<file path="src/rtl/apb_led_pwm_pkg.sv">
// apb_led_pwm_pkg: register indices and CTRL bit positions shared by the LED PWM peripheral.
package apb_led_pwm_pkg;
   localparam int REG_CTRL     = 0;
   localparam int REG_PRESCALE = 1;
   localparam int REG_BLINK    = 2;
   localparam int REG_MASK     = 3;
   localparam int REG_DUTY0    = 4;
   localparam int CTRL_EN      = 0;
endpackage

</file>
<file path="src/rtl/led_pwm_channel.sv">
// led_pwm_channel: one LED with its shadow duty, PWM compare and registered output.
module led_pwm_channel #(
   parameter int PWM_WIDTH = 8
) (
   input  logic                 clk_i,
   input  logic                 rst_i,
   input  logic [PWM_WIDTH-1:0] duty_i,
   input  logic                 load_i,
   input  logic [PWM_WIDTH-1:0] pwm_cnt_i,
   input  logic                 gate_i,
   output logic                 led_o
);
   logic [PWM_WIDTH-1:0] shadow_q, shadow_d;
   logic                 led_q, led_d;

   // All-ones duty is treated as fully on, since the compare alone would drop one count.
   always_comb begin
      shadow_d = load_i ? duty_i : shadow_q;
      led_d    = gate_i & ((&shadow_q) | (pwm_cnt_i < shadow_q));
   end

   always_ff @(posedge clk_i) begin
      if (rst_i) begin
         shadow_q <= '0;
         led_q    <= 1'b0;
      end else begin
         shadow_q <= shadow_d;
         led_q    <= led_d;
      end
   end

   assign led_o = led_q;
endmodule

</file>
<file path="src/rtl/apb_led_pwm.sv">
// apb_led_pwm: APB slave with register file, prescaled PWM timebase and blink generator
// driving NUM_LEDS PWM channels.
module apb_led_pwm
   import apb_led_pwm_pkg::*;
#(
   parameter int NUM_LEDS       = 16,
   parameter int PWM_WIDTH      = 8,
   parameter int APB_ADDR_WIDTH = 16,
   parameter int APB_DATA_WIDTH = 16
) (
   input  logic                      pclk,
   input  logic                      preset,
   input  logic                      i_psel,
   input  logic                      i_penable,
   input  logic                      i_pwrite,
   input  logic [APB_ADDR_WIDTH-1:0] i_paddr,
   input  logic [APB_DATA_WIDTH-1:0] i_pwdata,
   output logic                      o_pready,
   output logic [APB_DATA_WIDTH-1:0] o_prdata,
   output logic [NUM_LEDS-1:0]       o_leds
);
   localparam int AW = APB_ADDR_WIDTH;
   localparam int DW = APB_DATA_WIDTH;
   localparam int IW = NUM_LEDS > 1 ? $clog2(NUM_LEDS) : 1;

   logic                 en_q;
   logic [DW-1:0]        prescale_q, blink_q;
   logic [NUM_LEDS-1:0]  mask_q;
   logic [PWM_WIDTH-1:0] duty_q [NUM_LEDS];
   logic                 pready_q, pready_d;
   logic [DW-1:0]        prdata_q, prdata_d, rd_val;
   logic [DW-1:0]        presc_q, presc_d, bcnt_q, bcnt_d;
   logic [PWM_WIDTH-1:0] pwm_q, pwm_d;
   logic                 phase_q, phase_d;
   logic                 tick, wrap, wr_en, is_duty;
   logic [IW-1:0]        duty_idx;

   always_comb begin
      is_duty  = (i_paddr >= AW'(REG_DUTY0)) && (i_paddr < AW'(REG_DUTY0 + NUM_LEDS));
      duty_idx = IW'(i_paddr - AW'(REG_DUTY0));
      rd_val   = '0;
      if (i_paddr == AW'(REG_CTRL)) rd_val[CTRL_EN] = en_q;
      else if (i_paddr == AW'(REG_PRESCALE)) rd_val = prescale_q;
      else if (i_paddr == AW'(REG_BLINK)) rd_val = blink_q;
      else if (i_paddr == AW'(REG_MASK)) rd_val[NUM_LEDS-1:0] = mask_q;
      else if (is_duty) rd_val[PWM_WIDTH-1:0] = duty_q[duty_idx];
      pready_d = i_psel & i_penable & ~pready_q;
      prdata_d = pready_d ? rd_val : '0;
      wr_en    = i_psel & i_penable & pready_q & i_pwrite;
      tick     = en_q & (presc_q == prescale_q);
      wrap     = tick & (&pwm_q);
      presc_d  = (!en_q || tick) ? '0 : presc_q + 1'b1;
      pwm_d    = !en_q ? '0 : pwm_q + PWM_WIDTH'(tick);
      bcnt_d   = !en_q ? '0 : !wrap ? bcnt_q : (bcnt_q == blink_q) ? '0 : bcnt_q + 1'b1;
      phase_d  = !en_q | (phase_q ^ (wrap & (bcnt_q == blink_q)));
   end

   always_ff @(posedge pclk) begin
      if (preset) begin
         en_q       <= 1'b0;
         prescale_q <= '0;
         blink_q    <= '0;
         mask_q     <= '0;
         for (int i = 0; i < NUM_LEDS; i++) duty_q[i] <= '0;
      end else if (wr_en) begin
         if (i_paddr == AW'(REG_CTRL)) en_q <= i_pwdata[CTRL_EN];
         if (i_paddr == AW'(REG_PRESCALE)) prescale_q <= i_pwdata;
         if (i_paddr == AW'(REG_BLINK)) blink_q <= i_pwdata;
         if (i_paddr == AW'(REG_MASK)) mask_q <= i_pwdata[NUM_LEDS-1:0];
         if (is_duty) duty_q[duty_idx] <= i_pwdata[PWM_WIDTH-1:0];
      end
   end

   always_ff @(posedge pclk) begin
      if (preset) begin
         pready_q <= 1'b0;
         prdata_q <= '0;
         presc_q  <= '0;
         pwm_q    <= '0;
         bcnt_q   <= '0;
         phase_q  <= 1'b1;
      end else begin
         pready_q <= pready_d;
         prdata_q <= prdata_d;
         presc_q  <= presc_d;
         pwm_q    <= pwm_d;
         bcnt_q   <= bcnt_d;
         phase_q  <= phase_d;
      end
   end

   // Shadows follow DUTY continuously while disabled so enabling starts with fresh duties.
   for (genvar g = 0; g < NUM_LEDS; g++) begin : g_ch
      led_pwm_channel #(.PWM_WIDTH(PWM_WIDTH)) u_ch (
         .clk_i    (pclk),
         .rst_i    (preset),
         .duty_i   (duty_q[g]),
         .load_i   (wrap | ~en_q),
         .pwm_cnt_i(pwm_q),
         .gate_i   (en_q & (~mask_q[g] | phase_q)),
         .led_o    (o_leds[g])
      );
   end

   assign o_pready = pready_q;
   assign o_prdata = prdata_q;
endmodule

</file>
<file path="config.mk">
export PLATFORM = asap7
export DESIGN_NAME = apb_led_pwm
export DESIGN_NICKNAME = d
export VERILOG_FILES = /design/src/rtl/apb_led_pwm_pkg.sv /design/src/rtl/led_pwm_channel.sv /design/src/rtl/apb_led_pwm.sv
export SDC_FILE = /design/constraint.sdc
export NUM_CORES = 1
export LEC_CHECK = 0
export ABC_AREA = 1
export BUFFER_PORTS_ARGS = -buffer_cell BUFx2_ASAP7_75t_R
export CORE_ASPECT_RATIO = 0.5
export CORE_MARGIN = 2
export CORE_UTILIZATION = 27
export CORNER = TC
export CTS_CLUSTER_SIZE = 14
export DETAILED_ROUTE_END_ITERATION = 8
export HOLD_SLACK_MARGIN = 5.0
export SYNTH_ARGS = -nofsm -noshare
export SYNTH_HDL_FRONTEND = slang
export SYNTH_SLANG_ARGS = --single-unit
</file>
<file path="constraint.sdc">
# times in ps, capacitances in fF
create_clock -name pclk -period 410 [get_ports pclk]
set_input_delay 102.5 -clock pclk [delete_from_list [all_inputs] [get_ports pclk]]
set_output_delay 102.5 -clock pclk [all_outputs]
set_load 1 [all_outputs]
</file>
Word-level counts from Yosys, hierarchy flattened
Memory sizes are Yosys's and may differ from the RTL's. A register that Yosys moved wholly into a read port is not among the register bits.
Index checks and enable logic that the tools add are counted.
{"block": "totals", "wordCells": 194, "ff_bits": 123, "ram_bits": 128, "memories": 1}
{"name": "duty_q", "depth": 16, "width": 8, "read_ports": 17, "rd_clocked_by_memory_dff": 16, "wr": 16, "line": "apb_led_pwm.sv:29", "text": "logic [PWM_WIDTH-1:0] duty_q [NUM_LEDS];"}
{"block": "op_classes", "mux": 16, "n_eq_ne": 5, "reduce_logical": 30, "add_sub_neg": 4, "bitwise": 93, "order_cmp": 18}
{"op": "$reduce_and A8 Y1", "n": 17}
{"op": "$lt A8 B8 Y1", "n": 16}
{"op": "$mux W16", "n": 3}
{"op": "$and A1 B1 Y1", "n": 39}
{"op": "$or A1 B1 Y1", "n": 34}
{"op": "$add A16 B1 Y16 const B", "n": 2}
{"op": "$eq A16 B16 Y1", "n": 2}
{"op": "$eq A16 B2 Y1 const B", "n": 2}
{"op": "$mux W8", "n": 4}
{"op": "$not A1 Y1", "n": 19}
{"op": "$eq A16 B1 Y1 const B", "n": 1}
{"op": "$ge A16 B3 Y1 const B", "n": 1}
{"op": "$logic_not A16 Y1", "n": 1}
{"op": "$lt A16 B5 Y1 const B", "n": 1}
{"op": "$add A8 B1 Y8", "n": 1}
{"op": "$mux W1", "n": 8}
{"op": "$reduce_and A2 Y1", "n": 4}
{"op": "$reduce_or A8 Y1", "n": 1}
{"op": "$reduce_or A2 Y1", "n": 3}
{"op": "$mux W4", "n": 1}
{"op": "$sub A4 B3 Y4 const B", "n": 1}
{"op": "$reduce_or A3 Y1", "n": 1}
{"op": "$logic_and A1 B1 Y1", "n": 1}
{"op": "$logic_not A1 Y1", "n": 1}
{"op": "2 further kinds", "n": 2}

Depth between registers and ports, before layout
Gate-level depths: netlist (run 1).
{"block": "logic_depth", "depth_word": 8, "depth_mapped": 12, "ltp_nobuf": 10}

Modules after synthesis
A second synthesis (run 1) with hierarchy kept.
{"block": "hier_totals", "hier_cells": 2560, "area_unflattened_um2": 326.257}
{"module": "apb_led_pwm", "cells_each": 1424, "seq_area_each_um2": 68.526, "n_inst": 1, "area_per_inst_um2": 189.321}
{"module": "led_pwm_channel", "cells_each": 71, "seq_area_each_um2": 2.624, "n_inst": 16, "area_per_inst_um2": 8.558}

Least setup slack after synthesis (run 1)
No wires, ideal clock.
{"block": "synth_timing", "kind": "input -> register", "from": "input i_paddr[2]", "to": "memory duty_q[12][0]", "path_stages": 10, "arrival_ps": 348.0, "slack_ps": 42.2, "setup_ps": 19.7, "required_ps": 390.3, "path_buffers": 1, "cell_sequence": "BUFx4f > NOR2x2 > NAND2x2 > NAND3x1 > NOR2x2 > NAND2x2 > NOR2x2 > NAND2x2 > NAND2x2 > OAI22x1"}
{"item": "start: declaration", "line": "apb_led_pwm.sv:16", "text": "input logic [APB_ADDR_WIDTH-1:0] i_paddr,"}
{"item": "end: declaration", "line": "apb_led_pwm.sv:29"}

Final worst setup path (run 1)
{"block": "layout_timing", "from": "register presc_q[9]", "to": "register g_ch[11].u_ch.shadow_q[0] (read register of duty_q)"}
{"block": "layout_between", "elab_chain_len": 4}
{"item": "start: declaration", "line": "apb_led_pwm.sv:32", "text": "logic [DW-1:0] presc_q, presc_d, bcnt_q, bcnt_d;"}
{"item": "start signal: assignment", "line": "apb_led_pwm.sv:85", "text": "presc_q <= presc_d;"}
{"item": "$eq A16 B16 Y1", "line": "apb_led_pwm.sv:50", "text": "tick = en_q & (presc_q == prescale_q);"}
{"item": "$and A1 B1 Y1", "line": "apb_led_pwm.sv:50"}
{"item": "$and A1 B1 Y1", "line": "apb_led_pwm.sv:51", "text": "wrap = tick & (&pwm_q);"}
{"item": "$or A1 B1 Y1", "line": "apb_led_pwm.sv:98", "text": ".load_i (wrap | ~en_q),"}
{"item": "end: declaration", "line": "led_pwm_channel.sv:13", "text": "logic [PWM_WIDTH-1:0] shadow_q, shadow_d;"}
Every way passes these cells.
A chain may end at the register's enable or synchronous reset.

==> metrics.md, run 1 <==
| Metric | Value |
|---|---|
| Synthesis-to-layout area growth | `6.99%` |
| Lkg Pwr | `a little over 300 nW` |
| Placed instance area | `about 300 um2` |
| WP data arrival | `around 460 ps` |
| Post-CTS Resized | `0` |
| Layout Nets | `about 2,400` |
| Antenna diode count | `0` |
| Final-report hold violation count | `0` |
| Mean Syn Cell Area | `approximately 0.13 um2` |
| Sinks on Clock Net | `around 380` |
| Required time worst endpoint | `roughly 500 ps` |
| Max cap viols | `0` |
| Global routing usage on M2 | `15.9%` |
| Die width | `~51 um` |
| Fraction of layout cells with a size suffix above 1 | `~15%` |
| Global-route wire length before repair | `~11,000 um` |
| Reg power frac | `between 40% and 50%` |
| Worst R2R Setup Slack | `about 32 ps` |
| Clock slew at reported path FFs | `14 ps` |
| Tcrit/Tclk final | `92.2%` |
| Mapped cell area | `slightly below 300 um2` |
| # rows | `85` |
| Antenna Nets Post-Route | `0` |
| Clock period minus worst slack | `roughly 380 ps` |
| Pint | `around 0.0019 W` |
| Die ar. | `1390 um2` |
| Commonest non-fill, non-tap cell in the layout | `INVx1` |
| M4 Use GR | `1.72%` |
| CTS tree | `done` |
| Switching part of the total | `a little over a fifth` |
| Hold_buf cts | `0` |
| Switching pwr | `between 0.0005 and 0.0006 W` |
| Power per cell area | `approximately 7500 nW/um2` |
| Port-buffer cells | `69` |
| Synth warn | `1` |
| Largest net degree at the start of global routing | `47` |
| CORE AREA | `roughly 1100 um2` |
| Post-synth top flop | `DFFHQNx1` |
| Clock root buffer | `BUFx16f` |
| Seq/Total Area, Yosys | `between 30% and 40%` |
| Max-Slew Margin vs Limit | `between 30 and 40%` |
| Iter 0 DRT Violations | `372` |
| DIE HEIGHT | `between 20 and 30 um` |
| Routability cong. | `0.576` |
| Total power | `between 0.002 and 0.0025 W` |
| Max Root-Sink Buffers | `3` |
| Crit Path Category | `reg -> reg` |
| Vias in the first global route | `~18,000` |
| Crit path launch type | `register` |
| Most frequent cells in the layout | `INVx1 (388), DFFHQNx1 (379), OAI21x1 (285), AOI21x1 (232), NAND2x1 (192)` |
| GRT overflow | `0` |
| Ys async rst share | `0%` |
| Outcome | `finished, final reports clean` |
| Synth area leaders | `DFFHQNx1 (38%), OAI21x1 (11%), AOI21x1 (9.2%)` |
| Combinational share of power | `4.2%` |
| Worst setup margin | `32.2 ps` |
| Hpwl dp | `between 5000 and 6000 um` |
| CP max FO | `33` |
| Post-CTS Repair Setup Buffers | `0` |
| M3 usage | `12.5%` |
| Max frequency | `2.65 GHz` |
| Final WL | `7650 um` |
| Drt drc | `0` |
| Netlist cell types | `37` |
| Top-area cell type share of the netlist area | `around 38%` |
| Largest area contributor in the synthesized netlist | `DFFHQNx1` |
| Vias per Instance | `between 8 and 9` |
| Final Setup Violations | `0` |
| Total CTS buffers | `31` |
| Worst VDD drop | `0.00340 V` |
| Worst Setup End Kind | `register` |
| Unrepaired setup endpoints after global routing | `false` |
| Syn nets | `between 2,000 and 2,500` |
| Worst skew pair latency | `91 ps` |
| Drt pass-1 iters | `7` |
| Vias | `between 20,000 and 25,000` |
| Hold crit path type | `in -> reg` |
| Max-slew violations | `0` |
| Mapped Cells | `between 2,000 and 2,500` |
| Global routing's busiest layer | `M2` |
| Setup WS pre-CTS | `around 22 ps` |
| GRT Total Usage | `under 10%` |
| Skew final | `between 10 and 15 ps` |
| Top Ports | `70` |
| CTS H-tree depth | `1` |
| Clock power frac | `49.3%` |
| FF+latch count, synth | `379` |
| Post-route setup TNS | `0 ps` |
| Wire per inst | `approximately 3 um` |
| Cell area after layout | `roughly 320 um2` |
| Initial Util | `27.5%` |
| Worst Max-Slew Pin Slew | `around 220 ps` |
==> layer usage <==
| metal | part of all wire (%) | routed length [um] |
|---|---|---|
| M2 | 41 | 3140 |
| M3 | 47 | 3600 |
| M4 | 9.2 | 706 |
| M5 | 2.8 | 214 |
| M6 | 0 | 0 |
| M7 | 0 | 0 |
==> cell families (layout without fill, tap and decap cells) <==
family,after synthesis,after routing,share of synthesized area (%)
buf+inv,565,581,10.4
simple gates,513,513,16.7
flops,379,379,37.5
compound gates,802,802,32.4
fa+ha+maj,15,15,0.668
xor+xnor,42,42,2.29
==> flip-flops by register name, indices dropped and copies added (netlist names) <==
signal              count
blink_q                16
bcnt_q                 16
en_q                    1
duty_q                128
g_ch.u_ch.shadow_q    128
phase_q                 1
presc_q                16
pwm_q                   8
prescale_q             16
mask_q                 16
o_prdata               16
o_pready                1
g_ch.u_ch.led_o        16
==> synthesized netlist by cell type, drive strengths merged (26+ instances only) <==
master,count
OA211,50
DFFHQN,379
BUF,172
NOR2,87
AOI21,232
OAI21,285
AND3,26
AO21,76
OR3,78
INV,393
AOI22,72
OR4,33
NAND2,201
AO22,38
==> worst paths after layout <==
kind / from / to / cells after the start
min: i_pwdata[7] / mask_q[7] / 2
max: presc_q[9] / g_ch[11].u_ch.shadow_q[0] / 10
min reg2reg: duty_q[12][7] / g_ch[12].u_ch.shadow_q[7] / 1
max reg2reg: presc_q[9] / g_ch[11].u_ch.shadow_q[0] / 10
==> power groups by stage <==
stage          Clock [W]  Combinational [W]  Sequential (W)
2_1_floorplan          0          0.0000769         0.00113
3_3_place_gp           0          0.0000981         0.00113
3_5_place_dp           0          0.0000983         0.00113
4_1_cts          0.00117          0.0000984         0.00110
5_1_grt          0.00121           0.000103         0.00110
6_report         0.00117          0.0000991         0.00110
==> worst max-delay path, stage by stage (launching register included) <==
cell      delay, ps
DFFHQNx1         71
XNOR2x2          43
NAND2x1          15
NOR2x1           16
NAND2x1          18
NOR2x1           33
AO21x2           46
BUFx6f           30
BUFx6f           42
OAI21x1          23
AOI21x1          12
==> through the flow <==
step	hold WS, ps	util (%)	cells
2_1_floorplan	54.9	-	2316
3_3_place_gp	57.2	28.1	2511
3_5_place_dp	57.2	28.1	2511
4_1_cts	43.7	29.4	2545
5_1_grt	46.9	29.4	2545
6_report	52.1	29.4	2545
==> area by class of cell <==
cell class                      instances  area [um2]
Tap cell                              213        6.21
Clock inverter                          2       0.787
Fill cell                            4618         755
Sequential cell                       379         111
Clock buffer                           32        13.3
Multi-Input combinational cell       1372         153
Inverter                              393        17.3
Timing Repair Buffer                  154        13.8
(Power assumes the default switching activity.)
==> inputs of run 2 (changes only) <==
- clock period: 410 -> 350 ps (I/O delays scaled with it)
==> metrics.md, run 2 (synthesis results as in run 1) <==
| Metric | Value |
|---|---|
| Power per cell area | `slightly below 9000 nW/um2` |
| Critical Path Source | `prescale_q[1]` |
| Fill cell count | `around 4,600` |
| Largest net degree at the start of global routing | `77` |
| Iter 0 DRT Violations | `399` |
| Pint | `~0.0022 W` |
| Initial Util | `~28%` |
| Antenna diode count | `0` |
| Lkg Pwr | `approximately 320 nW` |
| Hpwl dp | `about 5500 um` |
| Crit Path Category | `reg -> reg` |
| Switching part of the total | `about a fifth` |
| GRT Total Usage | `6.36%` |
| WP data arrival | `420 ps` |
| Clock power frac | `approximately 49%` |
| Switching pwr | `0.000584 W` |
| CP max FO | `31` |
| Worst skew pair latency | `slightly above 90 ps` |
| Synthesis-to-layout area growth | `9.26%` |
| Fraction of layout cells with a size suffix above 1 | `17.2%` |
| Cell area after layout | `322 um2` |
| Max cap viols | `0` |
| Antenna Nets Post-Route | `0` |
| Commonest non-fill, non-tap cell in the layout | `INVx1` |
| Wire per inst | `2.91 um` |
| Vias per Instance | `between 7 and 8` |
| Worst setup path end | `g_ch[10].u_ch.shadow_q[5]` |
| Final WL | `between 7000 and 8000 um` |
| Multi-input logic area | `153 um2` |
| Reg2reg end | `g_ch[10].u_ch.shadow_q[5]` |
| Max stage delay on crit path | `about 65 ps` |
| Reg power frac | `46.4%` |
| Drt drc | `0` |
| Worst VDD drop | `around 0.0055 V` |
| Worst Max-Slew Pin Slew | `between 200 and 250 ps` |
| FF-to-FF path depth | `10` |
| CTS H-tree depth | `1` |
| Unrepaired setup endpoints after global routing | `false` |
| Clock root buffer | `BUFx16f` |
| Placed instance area | `approximately 300 um2` |
| Vias | `about 20,000` |
| Vias in the first global route | `18,100` |
| Clock period minus worst slack | `342 ps` |
| Max-slew violations | `0` |
| Tcrit/Tclk final | `between 90% and 100%` |
| Post-route setup TNS | `0 ps` |
| Crit path cell chain | `XNOR2x2 -> NAND2x1 -> NOR2x1 -> NAND2x1 -> NOR2x1 -> AO21x2 -> BUFx6f -> BUFx6f -> OAI21x1 -> AOI21x1` |
| Die ar. | `between 1000 and 1500 um2` |
| Total CTS buffers | `31` |
| Fin util | `a little under a third` |
| Max Root-Sink Buffers | `3` |
| Biggest regs | `duty_q: 128 flops, g_ch.u_ch.shadow_q: 128 flops` |
| Final-report hold violation count | `0` |
| Final Setup Violations | `0` |
| Outcome | `finished, final reports clean` |
| Drt pass-1 iters | `4` |
| DIE HEIGHT | `27.4 um` |
| Top Ports | `70` |
| Combinational share of power | `4.7%` |
| Hold_buf cts | `0` |
| Skew final | `approximately 11 ps` |
| Max frequency | `~2.9 GHz` |
| Required time worst endpoint | `approximately 430 ps` |
| Sinks on Clock Net | `between 300 and 400` |
| Clock slew at reported path FFs | `around 14 ps` |
| CTS tree | `done` |
| Crit path launch type | `register` |
| GRT overflow | `0` |
| Sequential cell area | `about 110 um2` |
| CORE AREA | `1070 um2` |
| Slowest-stage cell, CP | `DFFHQNx1` |
| Port-buffer cells | `69` |
| # rows | `85` |
| Routability cong. | `0.568` |
| Hold crit path type | `in -> reg` |
| Most frequent cells in the layout | `INVx1 (388), DFFHQNx1 (379), OAI21x1 (285), AOI21x1 (232), NAND2x1 (192)` |
| Worst Setup End Kind | `register` |
| Layout Nets | `2,419` |
| Die width | `around 51 um` |
| Crit Reg-Reg Startpoint | `prescale_q[1]` |
| Worst R2R Setup Slack | `roughly 8.1 ps` |
| Global-route wire length before repair | `11,100 um` |
| Max-Slew Margin vs Limit | `between 30 and 40%` |
## run 2: cell types whose count changed in the layout (fill, tap and decap cells not counted), sizes merged
cell  previous run  this run
BUF            186       237
## run 2: timing repair
item                                    CTS  global route
resized for setup                         0             1
setup buffers                             0             8
endpoints found under the setup margin    0            37
## run 2: per-layer routing
metal / wire length [um] / up-vias / track usage (%)
M1: - / 7810 / -
M2: 3090 / 11500 / 15.8
M3: 3530 / 1062 / 12.4
M4: 715 / 141 / 1.47
M5: 223 / 0 / 1.22
M6: 0 / 0 / 0
M7: 0 / - / 0
## run 2: worst min-delay path by stage
stage	startpoint	cells past startpoint	end
2_1_floorplan	duty_q[6][4]	1	duty_q[6][4]
3_3_place_gp	duty_q[8][7]	1	duty_q[8][7]
3_5_place_dp	duty_q[7][1]	1	duty_q[7][1]
4_1_cts	i_pwdata[10]	2	blink_q[10]
5_1_grt	i_pwdata[8]	2	blink_q[8]
6_report	i_pwdata[10]	2	mask_q[10]
## run 2: layout make-up
class | count | share of cell area (%)
multi-input cells | 1372 | 47.6
flip-flops and latches | 379 | 34.3
repair buffers | 205 | 6.36
inverters | 393 | 5.37
clock buffers | 32 | 4.13
well taps | 213 | 1.93
clock inverters | 2 | 0.245
## run 2: power groups by stage
| stage | registers [W] | clock network (W) | logic, W |
|---|---|---|---|
| floorplan | 0.00133 | 0 | 0.0000905 |
| global placement | 0.00133 | 0 | 0.000128 |
| detailed placement | 0.00133 | 0 | 0.000129 |
| CTS | 0.00129 | 0.00137 | 0.000129 |
| global route | 0.00129 | 0.00141 | 0.000135 |
| finish | 0.00129 | 0.00136 | 0.000131 |
## run 2: worst max-delay path: cells and delay by family, from the launching register on
kind | cells | cell delay, ps
AOI/OAI and AO/OA | 3 | 71
xor gates and xnor gates | 1 | 43
buffers and inverters | 2 | 65
DFF | 1 | 65
and+or+nand+nor | 4 | 71
## run 2: metrics by stage
stage	power (W)	setup slack [ps]	hold WS, ps	std cells
2_1_floorplan	0.00142	0.606	54.9	2316
4_1_cts	0.00279	8.95	31.5	2588
3_5_place_dp	0.00146	-15.4	58.3	2554
6_report	0.00278	8.07	35.8	2596
3_3_place_gp	0.00146	-15.8	57.9	2554
5_1_grt	0.00284	0.549	32.9	2596
==> inputs of run 3 (changes only) <==
- clock period: 350 -> 415 ps (I/O delays scaled with it)
==> metrics.md, run 3 (synthesis results as in run 1) <==
| Metric | Value |
|---|---|
| Outcome | `finished, final reports clean` |
| Tcrit/Tclk final | `93.9%` |
| Sinks on Clock Net | `about 380` |
| Hold crit path type | `in -> reg` |
| Cell Count, Final, Fillers Out | `between 2,000 and 3,000` |
| Crit path cell chain | `XNOR2x2 -> NAND2x1 -> NOR2x1 -> NAND2x1 -> NOR2x1 -> AO21x2 -> BUFx6f -> OAI21x1 -> AOI21x1` |
| Post-CTS Repair Setup Buffers | `0` |
| Sequential cell area | `between 100 and 150 um2` |
| Fraction of layout cells with a size suffix above 1 | `between 10% and 20%` |
| GRT Total Usage | `6.34%` |
| Vias per Instance | `approximately 8` |
| Die ar. | `1390 um2` |
| Worst VDD drop | `0.00418 V` |
| DIE HEIGHT | `27.4 um` |
| Drt drc | `0` |
| Wire per inst | `approximately 3.0 um` |
| CTS H-tree depth | `1` |
| Crit Path Category | `reg -> reg` |
| Largest net degree at the start of global routing | `55` |
| Skew final | `a little over 10 ps` |
| Clock period minus worst slack | `between 300 and 400 ps` |
| Critical Path Source | `presc_q[10]` |
| Slowest-stage cell, CP | `DFFHQNx1` |
| Fill cell count | `between 4,000 and 5,000` |
| Hold_buf cts | `0` |
| Die width | `roughly 51 um` |
| Top Ports | `70` |
| Antenna Nets Post-Route | `0` |
| # rows | `85` |
| Power per cell area | `7440 nW/um2` |
| Crit path launch type | `register` |
| Max-Slew Margin vs Limit | `about 33%` |
| Final WL | `~7600 um` |
| Global-route wire length before repair | `~11,000 um` |
| Worst Setup End Kind | `register` |
| Antenna diode count | `0` |
| Vias in the first global route | `approximately 18,000` |
| Unrepaired setup endpoints after global routing | `false` |
| Max-slew violations | `0` |
| Drt pass-1 iters | `4` |
| Max cap viols | `0` |
| Worst skew pair latency | `between 80 and 90 ps` |
| Port-buffer cells | `just under 70` |
| CP max FO | `46` |
| Clock slew at reported path FFs | `roughly 13 ps` |
| Post-route setup TNS | `0 ps` |
| Iter 0 DRT Violations | `between 400 and 500` |
| Initial Util | `27.5%` |
| Clock root buffer | `BUFx16f` |
| Commonest non-fill, non-tap cell in the layout | `INVx1` |
| WP data arrival | `465 ps` |
| Placed insts | `2,502` |
| Post-CTS Resized | `0` |
| Biggest regs | `duty_q: 128 flops, g_ch.u_ch.shadow_q: 128 flops` |
| CP Buf/Inv Count | `1` |
| Max Root-Sink Buffers | `3` |
| CTS tree | `done` |
| Min-delay src | `i_pwdata[10]` |
| Crit-path leading delay family | `compound AO/OA/AOI/OAI gates` |
| Layout Nets | `2,359` |
| Final-report hold violation count | `0` |
| Most frequent cells in the layout | `INVx1 (388), DFFHQNx1 (379), OAI21x1 (285), AOI21x1 (232), NAND2x1 (192)` |
| Routability cong. | `about 0.57` |
| CORE AREA | `approximately 1100 um2` |
| Lkg Pwr | `~300 nW` |
| Hpwl dp | `around 5400 um` |
| Max stage delay on crit path | `approximately 73 ps` |
| Worst Max-Slew Pin Slew | `between 200 and 250 ps` |
| Max frequency | `2.57 GHz` |
| Crit Reg-Reg Startpoint | `presc_q[10]` |
| Vias | `~20,000` |
| Synthesis-to-layout area growth | `6.62%` |
| Multi-input logic area | `153 um2` |
| GRT overflow | `0` |
| Final Setup Violations | `0` |
| Required time worst endpoint | `slightly below 500 ps` |
| Fin util | `roughly 30%` |
| Total CTS buffers | `31` |
run 3: metrics by stage:
step	total power, W	hold slack, ps	worst slack, ps	area [um2]
floorplan	0.00120	54.9	46.0	295
global placement	0.00122	57.2	27.1	300
detailed placement	0.00122	57.7	26.9	300
CTS	0.00234	47.0	39.7	314
global route	0.00238	49.6	22.0	314
finish	0.00234	52.3	25.2	314
run 3: worst paths after layout:
| check | endpoint | slack (ps) | cells after the start |
|---|---|---|---|
| worst max-delay path | g_ch[7].u_ch.shadow_q[3] | 25 | 9 |
| worst min-delay path | blink_q[10] | 52 | 2 |
| worst min register to register | g_ch[12].u_ch.shadow_q[6] | 53 | 1 |
| worst max register to register | g_ch[7].u_ch.shadow_q[3] | 25 | 9 |
run 3: final cells by class:
cell class              count  area share [%]
multi-input cells        1372            48.8
flip-flops and latches    379            35.2
inverters                 393            5.50
clock buffers              32            4.23
repair buffers            145            4.05
well taps                 213            1.98
clock inverters             2           0.251
run 3: layer usage:
metal  routed length (um)  GRT usage (%)  vias to the layer above
M7                      0              0                        -
M6                      0              0                        0
M5                    174           1.02                        0
M4                    627           1.21                      136
M3                   3610           12.5                     1009
M2                   3180           16.0                    11500
M1                      -              -                     7690
run 3: power breakdown:
part	internal [W]	switching, W
combinational	0.0000242	0.0000739
sequential	0.00109	0.0000000559
clock	0.000731	0.000420
total	0.00184	0.000494
